==> config.mk <==
export PLATFORM = ihp-sg13g2
export DESIGN_NAME = spo2_sequencer
export DESIGN_NICKNAME = d
export VERILOG_FILES = /design/src/rtl/spo2_sequencer.sv
export SDC_FILE = /design/constraint.sdc
export NUM_CORES = 1
export LEC_CHECK = 0
export BUFFER_PORTS_ARGS = -buffer_cell sg13g2_buf_2
export CAP_MARGIN = 20
export CORE_ASPECT_RATIO = 0.8
export CORE_UTILIZATION = 25
export CTS_CLUSTER_DIAMETER = 100
export DETAILED_ROUTE_END_ITERATION = 10
export PLACE_DENSITY = 0.43
export SLEW_MARGIN = 20
export SYNTH_ARGS = -nofsm -noshare
export SYNTH_HDL_FRONTEND = slang
export SYNTH_SLANG_ARGS = --single-unit
export TNS_END_PERCENT = 1
==> constraint.sdc <==
create_clock -name clk -period 3.28 [get_ports clk]
set_clock_uncertainty 0.1 [all_clocks]
set_input_delay 0.656 -clock clk [delete_from_list [all_inputs] [get_ports clk]]
set_output_delay 0.656 -clock clk [all_outputs]
set_load 0.005 [all_outputs]
==> src/rtl/spo2_sequencer.sv <==
// SpO2 computation sequencer: gathers IR (led1) and RED (led2) channel
// results, launches the final SpO2 computation, supervises it with a
// timeout, range-checks and clamps the result, and presents it.
// Optional feature macro: SPO2_AVG_EN -- when defined, spo2_out is the
// 4-entry moving average of accepted results instead of the raw result.
module spo2_sequencer #(
  parameter int unsigned TIMEOUT_CYCLES = 64,
  parameter int unsigned MIN_SPO2       = 70,
  parameter int unsigned MAX_SPO2       = 100
) (
  input  logic        clk,
  input  logic        reset_n,
  input  logic        enable,
  input  logic        led1_dv,
  input  logic [23:0] led1_ac,
  input  logic [23:0] led1_dc,
  input  logic        led2_dv,
  input  logic [23:0] led2_ac,
  input  logic [23:0] led2_dc,
  output logic        comp_dv,
  output logic [23:0] comp_led1_ac,
  output logic [23:0] comp_led1_dc,
  output logic [23:0] comp_led2_ac,
  output logic [23:0] comp_led2_dc,
  input  logic        comp_done,
  input  logic [23:0] comp_spo2,
  output logic [23:0] spo2_out,
  output logic        spo2_valid,
  output logic        busy,
  output logic        err_timeout,
  output logic        err_range,
  output logic        drop
);

  localparam int unsigned CntW = $clog2(TIMEOUT_CYCLES + 1);
  localparam logic [CntW-1:0] CntLast = CntW'(TIMEOUT_CYCLES - 1);
  localparam logic [23:0] MinVal = 24'(MIN_SPO2);
  localparam logic [23:0] MaxVal = 24'(MAX_SPO2);

  typedef enum logic [2:0] {
    S_COLLECT, S_LAUNCH, S_WAIT, S_CHECK, S_OUTPUT
  } state_e;

  state_e          state_q, state_d;
  logic            got1_q, got1_d, got2_q, got2_d;
  logic [23:0]     led1Ac_q, led1Ac_d, led1Dc_q, led1Dc_d;
  logic [23:0]     led2Ac_q, led2Ac_d, led2Dc_q, led2Dc_d;
  logic [23:0]     compA1_q, compA1_d, compD1_q, compD1_d;
  logic [23:0]     compA2_q, compA2_d, compD2_q, compD2_d;
  logic [CntW-1:0] cnt_q, cnt_d;
  logic [23:0]     result_q, result_d;
  logic [23:0]     spo2_q, spo2_d;
  logic            errRange_q, errRange_d, errTimeout_q, errTimeout_d;
  logic            drop_q, drop_d;
  logic            accept;
  logic [23:0]     clamped;

  // Next-state logic: operand collection, launch decision, timeout supervision, result check
  always_comb begin
    state_d      = state_q;
    got1_d       = got1_q;
    got2_d       = got2_q;
    led1Ac_d     = led1Ac_q;
    led1Dc_d     = led1Dc_q;
    led2Ac_d     = led2Ac_q;
    led2Dc_d     = led2Dc_q;
    compA1_d     = compA1_q;
    compD1_d     = compD1_q;
    compA2_d     = compA2_q;
    compD2_d     = compD2_q;
    cnt_d        = cnt_q;
    result_d     = result_q;
    errRange_d   = 1'b0;
    errTimeout_d = 1'b0;
    accept       = 1'b0;
    clamped      = (result_q > MaxVal) ? MaxVal : result_q;
    drop_d       = (state_q != S_COLLECT) && (led1_dv || led2_dv);
    unique case (state_q)
      S_COLLECT: begin
        if (led1_dv) begin
          got1_d   = 1'b1;
          led1Ac_d = led1_ac;
          led1Dc_d = led1_dc;
        end
        if (led2_dv) begin
          got2_d   = 1'b1;
          led2Ac_d = led2_ac;
          led2Dc_d = led2_dc;
        end
        // Decision uses this cycle's strobes so launch follows the second operand by one cycle.
        if (got1_d && got2_d && enable) begin
          got1_d = 1'b0;
          got2_d = 1'b0;
          if (led1Dc_d == 24'd0 || led2Dc_d == 24'd0) begin
            errRange_d = 1'b1;
          end else begin
            state_d  = S_LAUNCH;
            compA1_d = led1Ac_d;
            compD1_d = led1Dc_d;
            compA2_d = led2Ac_d;
            compD2_d = led2Dc_d;
          end
        end
      end
      S_LAUNCH: begin
        cnt_d   = '0;
        state_d = S_WAIT;
      end
      S_WAIT: begin
        if (comp_done) begin
          result_d = comp_spo2;
          state_d  = S_CHECK;
        end else if (cnt_q == CntLast) begin
          errTimeout_d = 1'b1;
          state_d      = S_COLLECT;
        end else begin
          cnt_d = cnt_q + CntW'(1);
        end
      end
      S_CHECK: begin
        if (result_q < MinVal) begin
          errRange_d = 1'b1;
          state_d    = S_COLLECT;
        end else begin
          accept  = 1'b1;
          state_d = S_OUTPUT;
        end
      end
      S_OUTPUT: begin
        state_d = S_COLLECT;
      end
      default: state_d = S_COLLECT;
    endcase
  end

`ifdef SPO2_AVG_EN
  logic [3:0][23:0] hist_q, hist_d;
  logic             primed_q, primed_d;
  logic [25:0]      sum;

  // Moving average: the first accepted result seeds every history slot
  always_comb begin
    hist_d   = hist_q;
    primed_d = primed_q;
    spo2_d   = spo2_q;
    sum      = '0;
    if (accept) begin
      if (!primed_q) begin
        hist_d   = {4{clamped}};
        primed_d = 1'b1;
      end else begin
        hist_d = {clamped, hist_q[3], hist_q[2], hist_q[1]};
      end
      sum    = 26'(hist_d[0]) + 26'(hist_d[1]) + 26'(hist_d[2]) + 26'(hist_d[3]);
      spo2_d = sum[25:2];
    end
  end

  // Averaging history registers
  always_ff @(posedge clk) begin
    if (!reset_n) begin
      hist_q   <= '0;
      primed_q <= 1'b0;
    end else begin
      hist_q   <= hist_d;
      primed_q <= primed_d;
    end
  end
`else
  // Accepted result goes straight to the output register
  always_comb begin
    spo2_d = accept ? clamped : spo2_q;
  end
`endif

  // State and datapath registers
  always_ff @(posedge clk) begin
    if (!reset_n) begin
      state_q      <= S_COLLECT;
      got1_q       <= 1'b0;
      got2_q       <= 1'b0;
      led1Ac_q     <= '0;
      led1Dc_q     <= '0;
      led2Ac_q     <= '0;
      led2Dc_q     <= '0;
      compA1_q     <= '0;
      compD1_q     <= '0;
      compA2_q     <= '0;
      compD2_q     <= '0;
      cnt_q        <= '0;
      result_q     <= '0;
      spo2_q       <= '0;
      errRange_q   <= 1'b0;
      errTimeout_q <= 1'b0;
      drop_q       <= 1'b0;
    end else begin
      state_q      <= state_d;
      got1_q       <= got1_d;
      got2_q       <= got2_d;
      led1Ac_q     <= led1Ac_d;
      led1Dc_q     <= led1Dc_d;
      led2Ac_q     <= led2Ac_d;
      led2Dc_q     <= led2Dc_d;
      compA1_q     <= compA1_d;
      compD1_q     <= compD1_d;
      compA2_q     <= compA2_d;
      compD2_q     <= compD2_d;
      cnt_q        <= cnt_d;
      result_q     <= result_d;
      spo2_q       <= spo2_d;
      errRange_q   <= errRange_d;
      errTimeout_q <= errTimeout_d;
      drop_q       <= drop_d;
    end
  end

  assign comp_dv      = (state_q == S_LAUNCH);
  assign spo2_valid   = (state_q == S_OUTPUT);
  assign busy         = (state_q != S_COLLECT);
  assign comp_led1_ac = compA1_q;
  assign comp_led1_dc = compD1_q;
  assign comp_led2_ac = compA2_q;
  assign comp_led2_dc = compD2_q;
  assign spo2_out     = spo2_q;
  assign err_timeout  = errTimeout_q;
  assign err_range    = errRange_q;
  assign drop         = drop_q;

endmodule

Yosys cells after proc, flatten, opt, wreduce, memory -nomap -nowiden
Cells that the tools add are included.
W data, S select, Z words.
- register bits after elaboration: 255
- output and inout bits: 126
- input port bits: 126
- logic and storage cells: 77
- equal/unequal tests: 10
- bitwise logic cells: 3
- reduce and logical (&&, ||, !) cells: 15
- $lt $le $gt $ge: 2
- mux-type cells: 29
- $add $sub $neg: 1
- operators with widths (kind ; count):
    $mux W24 ; 7
    $logic_not A24 Y1 ; 2
    $gt A24 B7 Y1 const B ; 1
    $lt A24 B7 Y1 const B ; 1
    $mux W3 ; 5
    $mux W7 ; 2
    $pmux W7 S2 ; 1
    $mux W1 ; 12
    $pmux W3 S4 ; 1
    $reduce_and A3 Y1 ; 3
    $ne A2 B2 Y1 const B ; 4
    $add A7 B1 Y7 const B ; 1
    $eq A7 B6 Y1 const B ; 1
    $eq A3 B2 Y1 const B ; 2
    $eq A3 B1 Y1 const B ; 1
    $eq A3 B3 Y1 const B ; 1
    $logic_and A1 B1 Y1 ; 3
    $logic_not A3 Y1 ; 1
    $ne A3 B3 Y1 const B ; 1
    $not A1 Y1 ; 3
    $reduce_bool A3 Y1 ; 1
    $reduce_or A3 Y1 ; 1
    $logic_or A1 B1 Y1 ; 2
    $pmux W1 S2 ; 1
    2 further kinds ; 2

Depth between registers and ports, before layout
Gate-level depths: netlist of run 1.
- depth after elaboration: 7
- gate-level depth with buffers: 10
- depth with buffers taken out: 6

Worst setup path before layout of run 1
OpenSTA, ideal clock, no wires.
- path type: input-to-reg
- start point: input led2_dc[20]
- end point: register compA1_q[0] (netlist: comp_led1_ac[0])
- data arrival time: 1639 ps
- stages on the path: 9
- setup slack: 1421 ps
- data required time: 3060 ps
- buffers on the path: 3
- library setup time: 120 ps
- path through: nor4_2 nand4_1 a221oi_1 a221oi_1 buf_4 buf_8 buf_8 a21oi_1 nor2b_1
- word-level cells in the longest chain between the ends: 6
- RTL lines (item ; line ; text):
    start, declared ; 19 ; input logic [23:0] led2_dc,
    $mux W24 ; 85 ; if (led2_dv) begin
    $mux W24 ; 78 ; unique case (state_q)
    $logic_not A24 Y1 ; 94 ; if (led1Dc_d == 24'd0 || led2Dc_d == 24'd0) begin
    $logic_or A1 B1 Y1 ; 94 ;
    $not A1 Y1 (no source line) ; n/a ;
    $reduce_and A3 Y1 (no source line) ; n/a ;
    end signal, assigned ; 204 ; compA1_q <= compA1_d;
    end, declared ; 48 ; logic [23:0] compA1_q, compA1_d, compD1_q, compD1_d;
Every way passes these cells. The select of a mux whose other input is x is not followed.
A chain may end at the register's enable or synchronous reset.

Final worst setup path of run 1
- start point: input led2_dv
- end point: register compD2_q[15] (netlist: comp_led2_dc[15])
- word-level cells in the longest chain between the ends: 6
- elaborated cells between the ends (all ways): 10
- those cells by class: mux (4); bitwise (1); reduce/logical (5)
- RTL lines (item ; line ; text):
    start, declared ; 17 ; input logic led2_dv,
    $mux W24 ; 85 ;
    $mux W24 ; 78 ;
    $logic_not A24 Y1 ; 94 ;
    $logic_or A1 B1 Y1 ; 94 ;
    $not A1 Y1 (no source line) ; n/a ;
    $reduce_and A3 Y1 (no source line) ; n/a ;
    end signal, assigned ; 207 ; compD2_q <= compD2_d;
    end, declared ; 49 ; logic [23:0] compA2_q, compA2_d, compD2_q, compD2_d;
Several ways; a longest one is shown, not always the timed one. The select of a mux whose other input is x is not followed.

==> summary.md, run 1 <==
The remaining antenna violation count after routing was 0. In the detailed route, the total length drawn on Metal3 is 22100 um. For the pin with the worst max-slew slack, the measured transition is 0.550 ns. The final estimated routing congestion in global placement was 0.477.

Die width: 364 um. Entering global routing, the biggest net connects 9 pins. The share of the clock period used by the worst path after layout came out at 0.817. Tap insertion was completed with 0 tapcells. The tree built by TritonCTS fans out to 238 sinks. For the via count of the first global-routing pass, the log shows 11100.

The HPWL after detailed placement is 41900 um. The region available for standard cell placement spans 85800 um2. The tool flagged a number of max-cap violations equal to 0. Required arrival time at the worst endpoint: 3.32 ns. The number of hold buffers added after CTS was 0. The logs give 21700 um2 for the post-synth design cell area and 1450 uW for the switching power.

The cell-internal power came out at 6360 uW. The clock power share was 0.360; the cell area power density was 283 nW/um2. The tools report the number of top-level pins as 252. The tools report the initial cell density of the core as 0.253. The area of the die is 109000 um2. In this run, CTS created clock tree buffers numbering 40. In this run the register-to-register setup slack is 0.95 ns.

In this run the mean area of a mapped cell was 15.8 um2. Counting distinct cell types in the post-synthesis netlist gives 30. Detailed routing inserted a total of 10400 vias. The share of total power in sequential cells was 0.545; the final layout net count was 2058. Setup repair after global routing left no endpoint under its margin. For the finished layout, the period the worst path requires is 2.68 ns. The part of the total power dissipated in combinational logic was 0.094; the worst slack on hold paths was 0.186 ns.

The H-tree was split into 3 levels. Wire segments on Metal4 add up to 436 um in the final route. After clock tree synthesis, the setup repair step added 0 buffers. Summed over all cells, the static leakage comes to 3.74 uW. Across the VDD grid, the largest voltage drop is 3370 uV. The number of warning messages in the yosys log is 1, and the die height is 298 um. The signal arrival time at the worst endpoint is 2.72 ns. The worst setup path is of the in -> reg kind. The logs give 453 for the number of violations reported at the end of detailed-routing iteration 0 and 0 for the number of max-fanout violations in the final report. The tools report the antenna diode count as 0. The DRC violation count after routing is 0, and the number of buffers added on ports is 234. The number of failing setup endpoints in the final timing report came out at 0.

The tools report the relative slew slack as 0.781. The endpoint type of the worst setup path is a flip-flop. The detailed router put a total of 29600 um of wire on Metal2. The initial antenna violation count was 0; the global routing usage summed across all routing layers was 0.0624. TritonCTS built the clock tree. The clock reaches the later pin of the worst-skew pair after 0.26 ns. The tools report the count of mapped cells out of synthesis as 1371.

The worst hold path begins at cnt_q[6]$_SDFFE_PN0P_. The leftover overflow at the end of global routing is 0. After detailed routing, the number of vias per cell comes to 5.35.

The tree is rooted in a buf_16. After clock tree synthesis, the clock-pin slew on the worst setup and hold paths is 0.02 ns. The share of final-layout standard cells stronger than drive strength 1 works out to 0.153. In this run the core area contains 69 standard-cell rows.

The number of pins with negative max-slew slack in the final report was 0. For the maximum buffer depth of the clock tree, the log shows 3. The class of the tightest hold or removal check was reg -> reg. Switching part of the total power: 0.186. Setup total negative slack on the finished layout was measured at 0 ns. The flow ran to the end, and the final reports show no timing, DRC or antenna violations.

The first element of the critical path was led2_dv. Reg-to-reg startpoint: state_q[2]$_SDFFE_PN0P_. The maximum net fanout on the critical path was 8. After detailed routing, the average wire length per cell comes to 27.0 um. Timing would allow up to 373 MHz. Post-CTS repair changed the size of 0 cells. For this run, the detailed router's first-pass iteration total came to 4. The proportion of synthesized chip area in sequential cells came out at 0.538. The synthesized design contains 238 register bits.

From synthesis to final layout, the design area changed by 27.3%. After detailed routing, the total wire length is 52200 um. The first global-routing pass estimated 79200 um of wire. The element type at the critical path start was an input port. For the hold violation total from the final report, the log shows 0.
==> routing by layer <==
layer | GRT usage | share of wire | vias up
Metal3 | 0.0984 | 0.42 | 61
Metal1 | - | - | 5695
Metal2 | 0.156 | 0.57 | 4604
Metal4 | 0 | 0.0084 | 0
Metal5 | 0 | 0 | -
==> power by group through the flow <==
stage                     registers (uW)  logic (uW)  clock network [uW]
after global placement              4290         748                   0
after detailed placement            4290         748                   0
after CTS                           4260         752                2890
final                               4260         738                2820
after global routing                4280         846                3010
after floorplan                     4270         458                   0
==> critical path, stage by stage <==
cell	delay, ns
buf_2	0.12
buf_1	0.18
nand2b_1	0.11
or4_1	0.18
a221oi_1	0.38
a221oi_1	0.41
buf_4	0.19
buf_2	0.13
buf_1	0.15
a21oi_1	0.10
nor2b_1	0.11
==> stage by stage <==
step	instance area [um2]	std cells	setup WS [ns]	utilization	total power (uW)
2_1_floorplan	23500	1624	1.42	-	4730
3_3_place_gp	25700	1890	0.209	0.299	5040
3_5_place_dp	25700	1890	0.174	0.299	5040
4_1_cts	27600	1935	0.487	0.322	7910
5_1_grt	27600	1935	0.321	0.322	8130
6_report	27600	1935	0.602	0.322	7810
==> cells by family after synthesis <==
group | synth area share
other | 0.000670
flip-flops | 0.538
buffers and inverters | 0.0623
multiplexers | 0.00167
AND/OR/NAND/NOR | 0.251
AO/OA/AOI/OAI | 0.146
==> Yosys cell counts <==
master / n / area [um2]
nand3b_1: 5 / 63.5
nor2b_1: 91 / 826
and3_1: 3 / 38.1
a22oi_1: 3 / 32.5
or3_1: 2 / 25.4
o21ai_1: 111 / 1010
buf_8: 12 / 283
buf_2: 18 / 163
a221oi_1: 3 / 43.5
a21oi_1: 229 / 2080
nand3_1: 130 / 1180
nand2b_1: 96 / 871
dfrbpq_1: 238 / 11700
nor2_1: 113 / 820
tielo: 1 / 7.26
buf_1: 104 / 755
nand2_1: 130 / 943
buf_4: 5 / 72.6
nor3_1: 17 / 154
and2_1: 9 / 81.6
a21oi_2: 1 / 14.5
nor4_2: 6 / 131
or4_1: 2 / 29.0
nand4_1: 5 / 54.4
nor4_1: 18 / 196
nor2_2: 1 / 10.9
inv_1: 14 / 76.2
mux2_1: 2 / 36.3
nor3_2: 1 / 16.3
tiehi: 1 / 7.26
==> cells in the final DEF, fill, tap and decap left out, drive strengths merged <==
| cell | count |
|---|---|
| nor2 | 114 |
| nand2 | 130 |
| or3 | 2 |
| nand3 | 130 |
| nand2b | 96 |
| buf | 447 |
| nand3b | 5 |
| tiehi | 238 |
| nand4 | 5 |
| a22oi | 3 |
| and2 | 9 |
| mux2 | 2 |
| nor4 | 24 |
| dfrbpq | 238 |
| and3 | 3 |
| inv | 17 |
| nor2b | 91 |
| a21oi | 230 |
| o21ai | 111 |
| a221oi | 3 |
| or4 | 2 |
| tielo | 17 |
| nor3 | 18 |
==> cell type report <==
| class | instances | area, um2 |
|---|---|---|
| clock buffer | 42 | 1910 |
| clock inverter | 3 | 18.1 |
| fill | 5791 | 58200 |
| inverter | 14 | 76.2 |
| multi-input combinational | 978 | 8650 |
| sequential | 238 | 11700 |
| tie | 255 | 1850 |
| timing repair buffer | 405 | 3430 |
==> state kept, by name, summed over array words and instances, names as in the netlist <==
signal and count:
err_timeout 1, led1Ac_q 24, comp_led2_dc 24, result_q 24
led2Ac_q 24, comp_led1_dc 24, comp_led1_ac 24, cnt_q 7
got1_q 1, led2Dc_q 24, comp_led2_ac 24, drop 1
spo2_out 7, led1Dc_q 24, got2_q 1, err_range 1
state_q 3
==> final timing paths <==
check	to	cells past startpoint
max reg2reg	comp_led2_dc[15]$_SDFFE_PN0P_	8
min	cnt_q[6]$_SDFFE_PN0P_	2
max	comp_led2_dc[15]$_SDFFE_PN0P_	11
min reg2reg	cnt_q[6]$_SDFFE_PN0P_	2
(Power assumes the default switching activity.)
==> run 2: changes to the inputs <==
--- a/config.mk
+++ b/config.mk
@@ -5,6 +5,7 @@
 export SDC_FILE = /design/constraint.sdc
 export NUM_CORES = 1
 export LEC_CHECK = 0
+export ABC_AREA = 1
 export BUFFER_PORTS_ARGS = -buffer_cell sg13g2_buf_2
 export CAP_MARGIN = 20
 export CORE_ASPECT_RATIO = 0.8
==> constraint.sdc (replaced) <==
create_clock -name clk -period 2.7 [get_ports clk]
set_clock_uncertainty 0.1 [all_clocks]
set_input_delay 0.54 -clock clk [delete_from_list [all_inputs] [get_ports clk]]
set_output_delay 0.54 -clock clk [all_outputs]
set_load 0.005 [all_outputs]
==> summary.md, run 2 <==
The worst supply voltage drop on vdd is 4530 uV (+34%), and the number of violations reported at the end of detailed-routing iteration 0 is 369 (-19%). The initial antenna violation count is 0 (unchanged). The logs give 0 (unchanged) for the post-cts resize count and 39 (-2.5%) for the number of buffers added by the clock tree synthesis step.

The largest total area in the synthesized netlist belongs to dfrbpq_1. The signal arrival time at the worst endpoint is 2.31 ns (-0.41 ns). Ranked by instance count, the synthesized netlist is headed by 238 x dfrbpq_1, 204 x nand2_1, 160 x o21ai_1, 145 x nor2_1, 136 x a21oi_1.

The total number of placement rows is 71 (+2.9%). The tools report the total negative slack for setup checks as 0 ns (unchanged). The number of max-fanout violations in the final report came out at 0 (unchanged).

The number of hold buffers added after CTS is 0 (unchanged). DRC violation count after routing: 0 (unchanged). Element type at the critical path start: an input port. Relative to the synthesized area, the layout overhead comes to 25.7%. The area of the die was 114000 um2 (+5.4%); the number of failing setup endpoints in the final timing report was 0 (unchanged).

The setup path with the least slack is of type in -> reg. The proportion of synthesized chip area in sequential cells came out at 0.507 (-0.0305). The most used flip-flop cell after synthesis is dfrbpq_1. TritonCTS built the clock tree. The tightest min-delay check is of the reg -> reg type. Leaving out fill and tap cells, the most frequent cells in the layout are 254 x buf_2, 238 x dfrbpq_1, 238 x tiehi.

Total number of vias: 11000 (+6.0%). The required arrival time at the worst endpoint was 2.74 ns (-0.58 ns). The run gives 2242 (+8.9%) as the final layout net count.

STA classifies the critical path endpoint as a flip-flop. The number of flip-flops and latches in the synthesized netlist came out at 238 (unchanged). Antenna diode count: 0 (unchanged). The run finished with clean final reports. Cell with the most instances after synthesis: dfrbpq_1. The relative slew slack is 0.890 (+0.110), and the maximum net fanout on the critical path is 8 (unchanged). The pin count of the biggest net entering global routing was 9 (unchanged). For the wire length reported by the detailed router, the log shows 55600 um (+6.5%). The first-pass GRT wire length was 83100 um (+4.9%); the number of pins with negative max-slew slack in the final report was 0 (unchanged). The share of final-layout standard cells stronger than drive strength 1 was 0.166 (+0.0133). Well tap count: 0 (unchanged).

The run gives 0 (unchanged) as the buffer count from post-CTS setup fixing. The count of mapped cells out of synthesis is 1531 (+12%), and the post-synthesis cell type count is 27 (-10%). Leaving out fill and tap cells, the most frequent cell in the layout is buf_2. Setup repair after global routing left no endpoint under its margin. The filler cell count is 6182 (+6.8%), and the fraction of the core area covered by cells at the end of the flow is 0.318 (-0.00363).

The placeable core region was 90800 um2 (+5.9%). The global routing usage summed across all routing layers is 0.0631 (+0.000736), and the share of the clock period used by the worst path after layout is 0.841. Ranked by total cell area, the synthesized netlist is headed by dfrbpq_1 51%, nand2_1 6.4%, o21ai_1 6.3%. The detailed-route wire length per cell is 26.3 um (-2.6%), and the final critical path time including I/O delays and setup is 2.27 ns.

The final estimated routing congestion in global placement was 0.494 (+3.5%). Transition at the pin with the smallest max-transition slack: 0.275 ns (-0.275 ns). The post-synth design cell area is 23000 um2 (+6.0%), and the post-detailed-placement half-perimeter wirelength is 45400 um (+8.3%).

The logs give 11700 (+5.1%) for the via count of the first global-routing pass and 0.27 ns (about the same) for the clock network latency to the later pin of the worst-skew pair. The H-tree depth came out at 3 (unchanged). The fraction of synthesized cell area taken by the top area cell type was 0.507 (-0.0305); the total leakage power was 3.98 uW (+6.4%). The synthesized area divided by synthesized cell count is 15.0 um2 (-5.1%), and the maximum buffer depth of the clock tree is 3 (unchanged). Clock slew at the register clock pins of the worst setup and hold paths: 0.02 ns (about the same). The clock net sink count is 238 (unchanged). In this run the clock root is driven by a buf_16. The remaining antenna violation count after routing is 0 (unchanged), and the initial cell density of the core is 0.253 (about the same). The die width was 374 um (+2.7%); the number of top-level pins was 252 (unchanged). The total iterations of the first detailed-routing run was 4 (unchanged).

The cell area power density was 423 nW/um2 (+49%); the number of vias per cell after detailed routing was 5.19 (-3.1%). The leftover overflow at the end of global routing is 0 (unchanged), and the die height is 306 um (+2.6%). Static timing analysis puts the maximum clock frequency at 441 MHz. The hold violation total from the final report is 0 (unchanged). The count of maximum capacitance violations was 0 (unchanged). For the number of warning messages in the yosys log, the log shows 1 (unchanged). The number of buffers added on ports works out to 234 (unchanged).
==> run 2: routing by layer <==
layer / global-route usage / wire length [um]
Metal4: 0 / 332
Metal3: 0.102 / 24000
Metal5: 0 / 0
Metal2: 0.155 / 31300
==> run 2: cell families (layout without fill, tap and decap cells) <==
group,after synthesis,after routing,share of synthesized area
compound gates,300,300,0.119
simple gates,724,724,0.276
buf+inv,267,600,0.0971
flops,238,238,0.507
other cells,2,255,0.000632
==> run 2: per-stage QoR <==
step	worst slack, ns	cells	instance area, um2	total power (uW)	hold slack (ns)
finish	0.431	2117	28900	12200	0.183
global route	0.309	2117	28900	12900	0.201
CTS	0.480	2117	28900	12400	0.185
detailed placement	0.165	2075	27000	8950	0.178
global placement	0.155	2075	27000	8940	0.174
floorplan	0.846	1784	24800	8070	0.159
==> run 2: worst max-delay path: stages <==
cell	delay, ns
buf_2	0.11
buf_1	0.19
nand2_1	0.10
nand2_1	0.12
nor2_1	0.10
nand2_1	0.08
nor2_1	0.07
nand3_1	0.19
buf_4	0.19
buf_1	0.22
buf_1	0.20
nand4_1	0.08
nand2_1	0.07
nor2b_1	0.07
==> run 2: cell type report <==
type                            count  area [um2]  share of cell area
Sequential cell                   238       11700               0.404
Multi-Input combinational cell   1024        9070               0.314
Timing Repair Buffer              428        3720               0.129
Clock buffer                       41        1860              0.0644
Tie cell                          255        1850              0.0641
Inverter                          130         715              0.0247
Clock inverter                      1        7.26            0.000251
==> run 2: worst paths after layout <==
path,startpoint,endpoint,slack (ns),cells after the start
worst max-delay path,led2_dv,comp_led1_dc[15]$_SDFFE_PN0P_,0.43,14
worst min-delay path,cnt_q[3]$_SDFFE_PN0P_,cnt_q[3]$_SDFFE_PN0P_,0.18,2
worst max register to register,led2Dc_q[17]$_SDFFE_PN0P_,comp_led1_dc[15]$_SDFFE_PN0P_,0.91,12
worst min register to register,cnt_q[3]$_SDFFE_PN0P_,cnt_q[3]$_SDFFE_PN0P_,0.18,2
==> run 2: power by group <==
part / internal (uW) / total, uW / switching (uW)
Combinational: 1180 / 2690 / 1510
Sequential: 5930 / 6170 / 241
Clock: 2210 / 3350 / 1140
Total: 9320 / 12200 / 2880
==> run 3: changes to the inputs <==
--- a/config.mk
+++ b/config.mk
@@ -5,7 +5,7 @@
 export SDC_FILE = /design/constraint.sdc
 export NUM_CORES = 1
 export LEC_CHECK = 0
-export ABC_AREA = 1
+export ABC_AREA = 0
 export BUFFER_PORTS_ARGS = -buffer_cell sg13g2_buf_2
 export CAP_MARGIN = 20
 export CORE_ASPECT_RATIO = 0.8
==> constraint.sdc (replaced) <==
create_clock -name clk -period 2.4 [get_ports clk]
set_clock_uncertainty 0.1 [all_clocks]
set_input_delay 0.48 -clock clk [delete_from_list [all_inputs] [get_ports clk]]
set_output_delay 0.48 -clock clk [all_outputs]
set_load 0.005 [all_outputs]
==> summary.md, run 3 (synthesis gave the netlist of run 1 again) <==
For the global routing Metal3 resource utilization, the log shows 0.0997 (-0.00264). The logs give 0.158 (+0.00388) for the Metal2 usage in global routing and 1980 uW (-31%) for the switching power. The tools report the element type at the critical path start as an input port. The critical path is of the in -> reg type. The run gives 52500 um (-5.6%) as the wire length reported by the detailed router. The achievable frequency was 456 MHz. The routing layer with the top usage in global route was Metal2. The tools report the via count of the first global-routing pass as 11200 (-4.4%). The relative slew slack was 0.864 (-0.0259); the fraction of Metal4 tracks used by global routing was 0 (unchanged). The run gives 80000 um (-3.7%) as the first-pass GRT wire length. The tools report the post-detailed-placement half-perimeter wirelength as 42200 um (-7.0%). The number of top-level pins was 252 (unchanged); the final critical path time including I/O delays and setup was 2.19 ns. The logs give 1901 (-8.4%) for the cell count after placement and 5530 uV (+22%) for the worst supply voltage drop on vdd.

Final layout net count: 2071 (-7.6%). The cell area power density came out at 385 nW/um2 (-8.8%). The worst setup path is captured at a flip-flop. The die width works out to 364 um (-2.6%).

For the final estimated routing congestion in global placement, the log shows 0.478 (-3.1%). The clock slew at the register clock pins of the worst setup and hold paths was 0.02 ns (about the same); the part of the total power dissipated in combinational logic was 0.096 (-0.124). The cell sitting at the root of the clock tree is a buf_16. The detailed-route wire length per cell was 26.9 um (+2.5%). The layout overhead on the synthesized area came out at 28.4%.

The reg-to-reg critical path endpoint was comp_led1_dc[3]$_SDFFE_PN0P_. Transition at the pin with the smallest max-transition slack: 0.340 ns (+0.0650 ns). In the layout the commonest cells are 265 x buf_2, 238 x dfrbpq_1, 238 x tiehi. The run gives 85800 um2 (-5.6%) as the placeable core region. The total buffers and inverters traversed by the critical path is 8 (+3). The number of buffers added by the clock tree synthesis step is 40 (+2.6%), and the required arrival time at the worst endpoint is 2.45 ns (-0.29 ns).

The hold violation total from the final report is 0 (unchanged), and the clock network latency to the later pin of the worst-skew pair is 0.27 ns (about the same). On the critical path, the stage with the largest delay is an instance of a221oi_1. The number of cells on the worst reg-to-reg path was 11 (-1). For the number of pins with negative max-slew slack in the final report, the log shows 0 (unchanged). Setup repair after global routing left no endpoint under its margin.

The maximum buffer depth of the clock tree is 3 (unchanged). The run gives 0.207 ns (-0.224 ns) as the smallest setup slack after layout. TritonCTS built the clock tree. The clock net sink count came out at 238 (unchanged).

For the total leakage power, the log shows 3.74 uW (-6.3%). The maximum net fanout on the critical path works out to 8 (unchanged). The die height was 298 um (-2.5%); the number of buffers added on ports was 234 (unchanged). The total number of placement rows is 69 (-2.8%), and the post-cts resize count is 0 (unchanged). The number of max-fanout violations in the final report was 0 (unchanged).

The tools report the global routing usage summed across all routing layers as 0.0632 (+0.0000687). Traced cell by cell, the critical path runs through buf_2 -> buf_2 -> buf_1 -> nand4_1 -> a221oi_1 -> a221oi_1 -> buf_2 -> buf_1 -> buf_8 -> buf_8 -> buf_1 -> a21oi_1 -> nor2b_1. The run gives 0.361 (+0.086) as the clock power share.

Switching part of the total power: 0.184 (-0.0518). The library cell used most frequently in the layout, excluding fill and tap cells, is buf_2. The antenna diode count was 0 (unchanged); the share of the clock period used by the worst path after layout was 0.914. The total number of vias came out at 10400 (-4.9%). Broken down by cell family, the worst path's largest delay share belongs to buffers and inverters. Following the worst setup path forward leads to its endpoint at comp_led1_dc[4]$_SDFFE_PN0P_. The logs give 4 (unchanged) for the total iterations of the first detailed-routing run and 0 (unchanged) for the initial antenna violation count. The number of cells on the critical path works out to 13 (-1). The leftover overflow at the end of global routing was 0 (unchanged). The fraction of the core area covered by cells at the end of the flow came out at 0.324 (+0.00636). The first element of the critical path is led2_dv. The tightest min-delay check is of the reg -> reg type.

The reg-to-reg setup timing slack was 0.41 ns (-0.50 ns). The tools report the reg-to-reg startpoint as state_q[2]$_SDFFE_PN0P_. Well tap count: 0 (unchanged).

The logs give 1948 (-8.0%) for the post-layout instance count excluding filler cells and 2.24 ns (-0.07 ns) for the signal arrival time at the worst endpoint. The count of maximum capacitance violations was 0 (unchanged); the biggest cell delay along the critical path was 0.35 ns (+0.13 ns). The pin count of the biggest net entering global routing is 9 (unchanged), and the pre-CTS worst setup slack is -0.328 ns (-0.493 ns). The share of total power in sequential cells came out at 0.543 (+0.038). The tools report the area of the die as 109000 um2 (-5.1%). The number of vias per cell after detailed routing was 5.36 (+3.3%). The run finished with clean final reports. The tools report the cell-internal power as 8740 uW (-6.2%). The share of final-layout standard cells stronger than drive strength 1 came out at 0.168 (+0.00159). The run gives 481 (+30%) as the number of violations reported at the end of detailed-routing iteration 0. For the remaining antenna violation count after routing, the log shows 0 (unchanged). The H-tree depth was 3 (unchanged). The initial cell density of the core is 0.253 (about the same), and the number of failing setup endpoints in the final timing report is 0 (unchanged). The DRC violation count after routing came out at 0 (unchanged).
-- run 3: changes by cell type in the layout (fill, tap and decap cells not counted), sizes merged, moves of 5 or more --
cell	before	now
a21oi	136	230
and2	1	9
buf	469	461
inv	131	16
nand2	205	130
nand2b	147	96
nand3	12	130
nand3b	0	5
nand4	97	5
nor2	145	114
nor2b	98	91
nor4	2	24
o21ai	160	111
-- run 3: worst register-to-register path, stage by stage, from the launching register on --
cell      delay, ns
dfrbpq_1       0.23
nor4_1         0.34
o21ai_1        0.28
a221oi_1       0.15
buf_2          0.13
buf_1          0.10
buf_8          0.09
buf_16         0.08
buf_2          0.10
buf_1          0.13
nand3_1        0.10
o21ai_1        0.05
-- run 3: per-stage QoR --
stage	total power (uW)	TNS [ns]	instance area [um2]	hold slack (ns)
4_1_cts	10900	0	27800	0.182
2_1_floorplan	6460	0	23500	0.157
3_5_place_dp	6910	-14.88	25900	0.174
6_report	10700	0	27800	0.177
3_3_place_gp	6910	-13.44	25900	0.179
5_1_grt	11200	0	27800	0.210
-- run 3: power by group through the flow --
| stage | Clock [uW] | Combinational, uW | Sequential (uW) |
|---|---|---|---|
| after global placement | 0 | 1040 | 5870 |
| final | 3870 | 1030 | 5820 |
| after global routing | 4140 | 1180 | 5850 |
| after detailed placement | 0 | 1040 | 5870 |
| after floorplan | 0 | 626 | 5840 |
| after CTS | 3980 | 1050 | 5830 |
-- run 3: layer usage --
| layer | wire, um | vias up |
|---|---|---|
| Metal1 | - | 5723 |
| Metal2 | 29800 | 4657 |
| Metal3 | 22100 | 58 |
| Metal4 | 541 | 4 |
| Metal5 | 13 | - |
-- run 3: layout make-up --
type                       instances  area [um2]
clock buffer                      43        1930
timing repair buffer             418        3650
multi-input combinational        978        8650
tie                              255        1850
fill                            5763       57900
clock inverter                     2        10.9
inverter                          14        76.2
sequential                       238       11700
-- run 3: repair_timing --
| item | CTS | global route |
|---|---|---|
| setup buffers | 2 | 0 |
| setup endpoints to repair | 2 | 0 |
| hold buffers | 0 | 0 |
-- run 3: worst min-delay path by stage --
stage                     startpoint  slack, ns                     to  cells after the start
2_1_floorplan  cnt_q[6]$_SDFFE_PN0P_       0.16  cnt_q[6]$_SDFFE_PN0P_                      2
3_3_place_gp   cnt_q[6]$_SDFFE_PN0P_       0.18  cnt_q[6]$_SDFFE_PN0P_                      2
3_5_place_dp   cnt_q[6]$_SDFFE_PN0P_       0.17  cnt_q[6]$_SDFFE_PN0P_                      2
4_1_cts        cnt_q[6]$_SDFFE_PN0P_       0.18  cnt_q[6]$_SDFFE_PN0P_                      2
5_1_grt        cnt_q[6]$_SDFFE_PN0P_       0.21  cnt_q[6]$_SDFFE_PN0P_                      2
6_report       cnt_q[6]$_SDFFE_PN0P_       0.18  cnt_q[6]$_SDFFE_PN0P_                      2
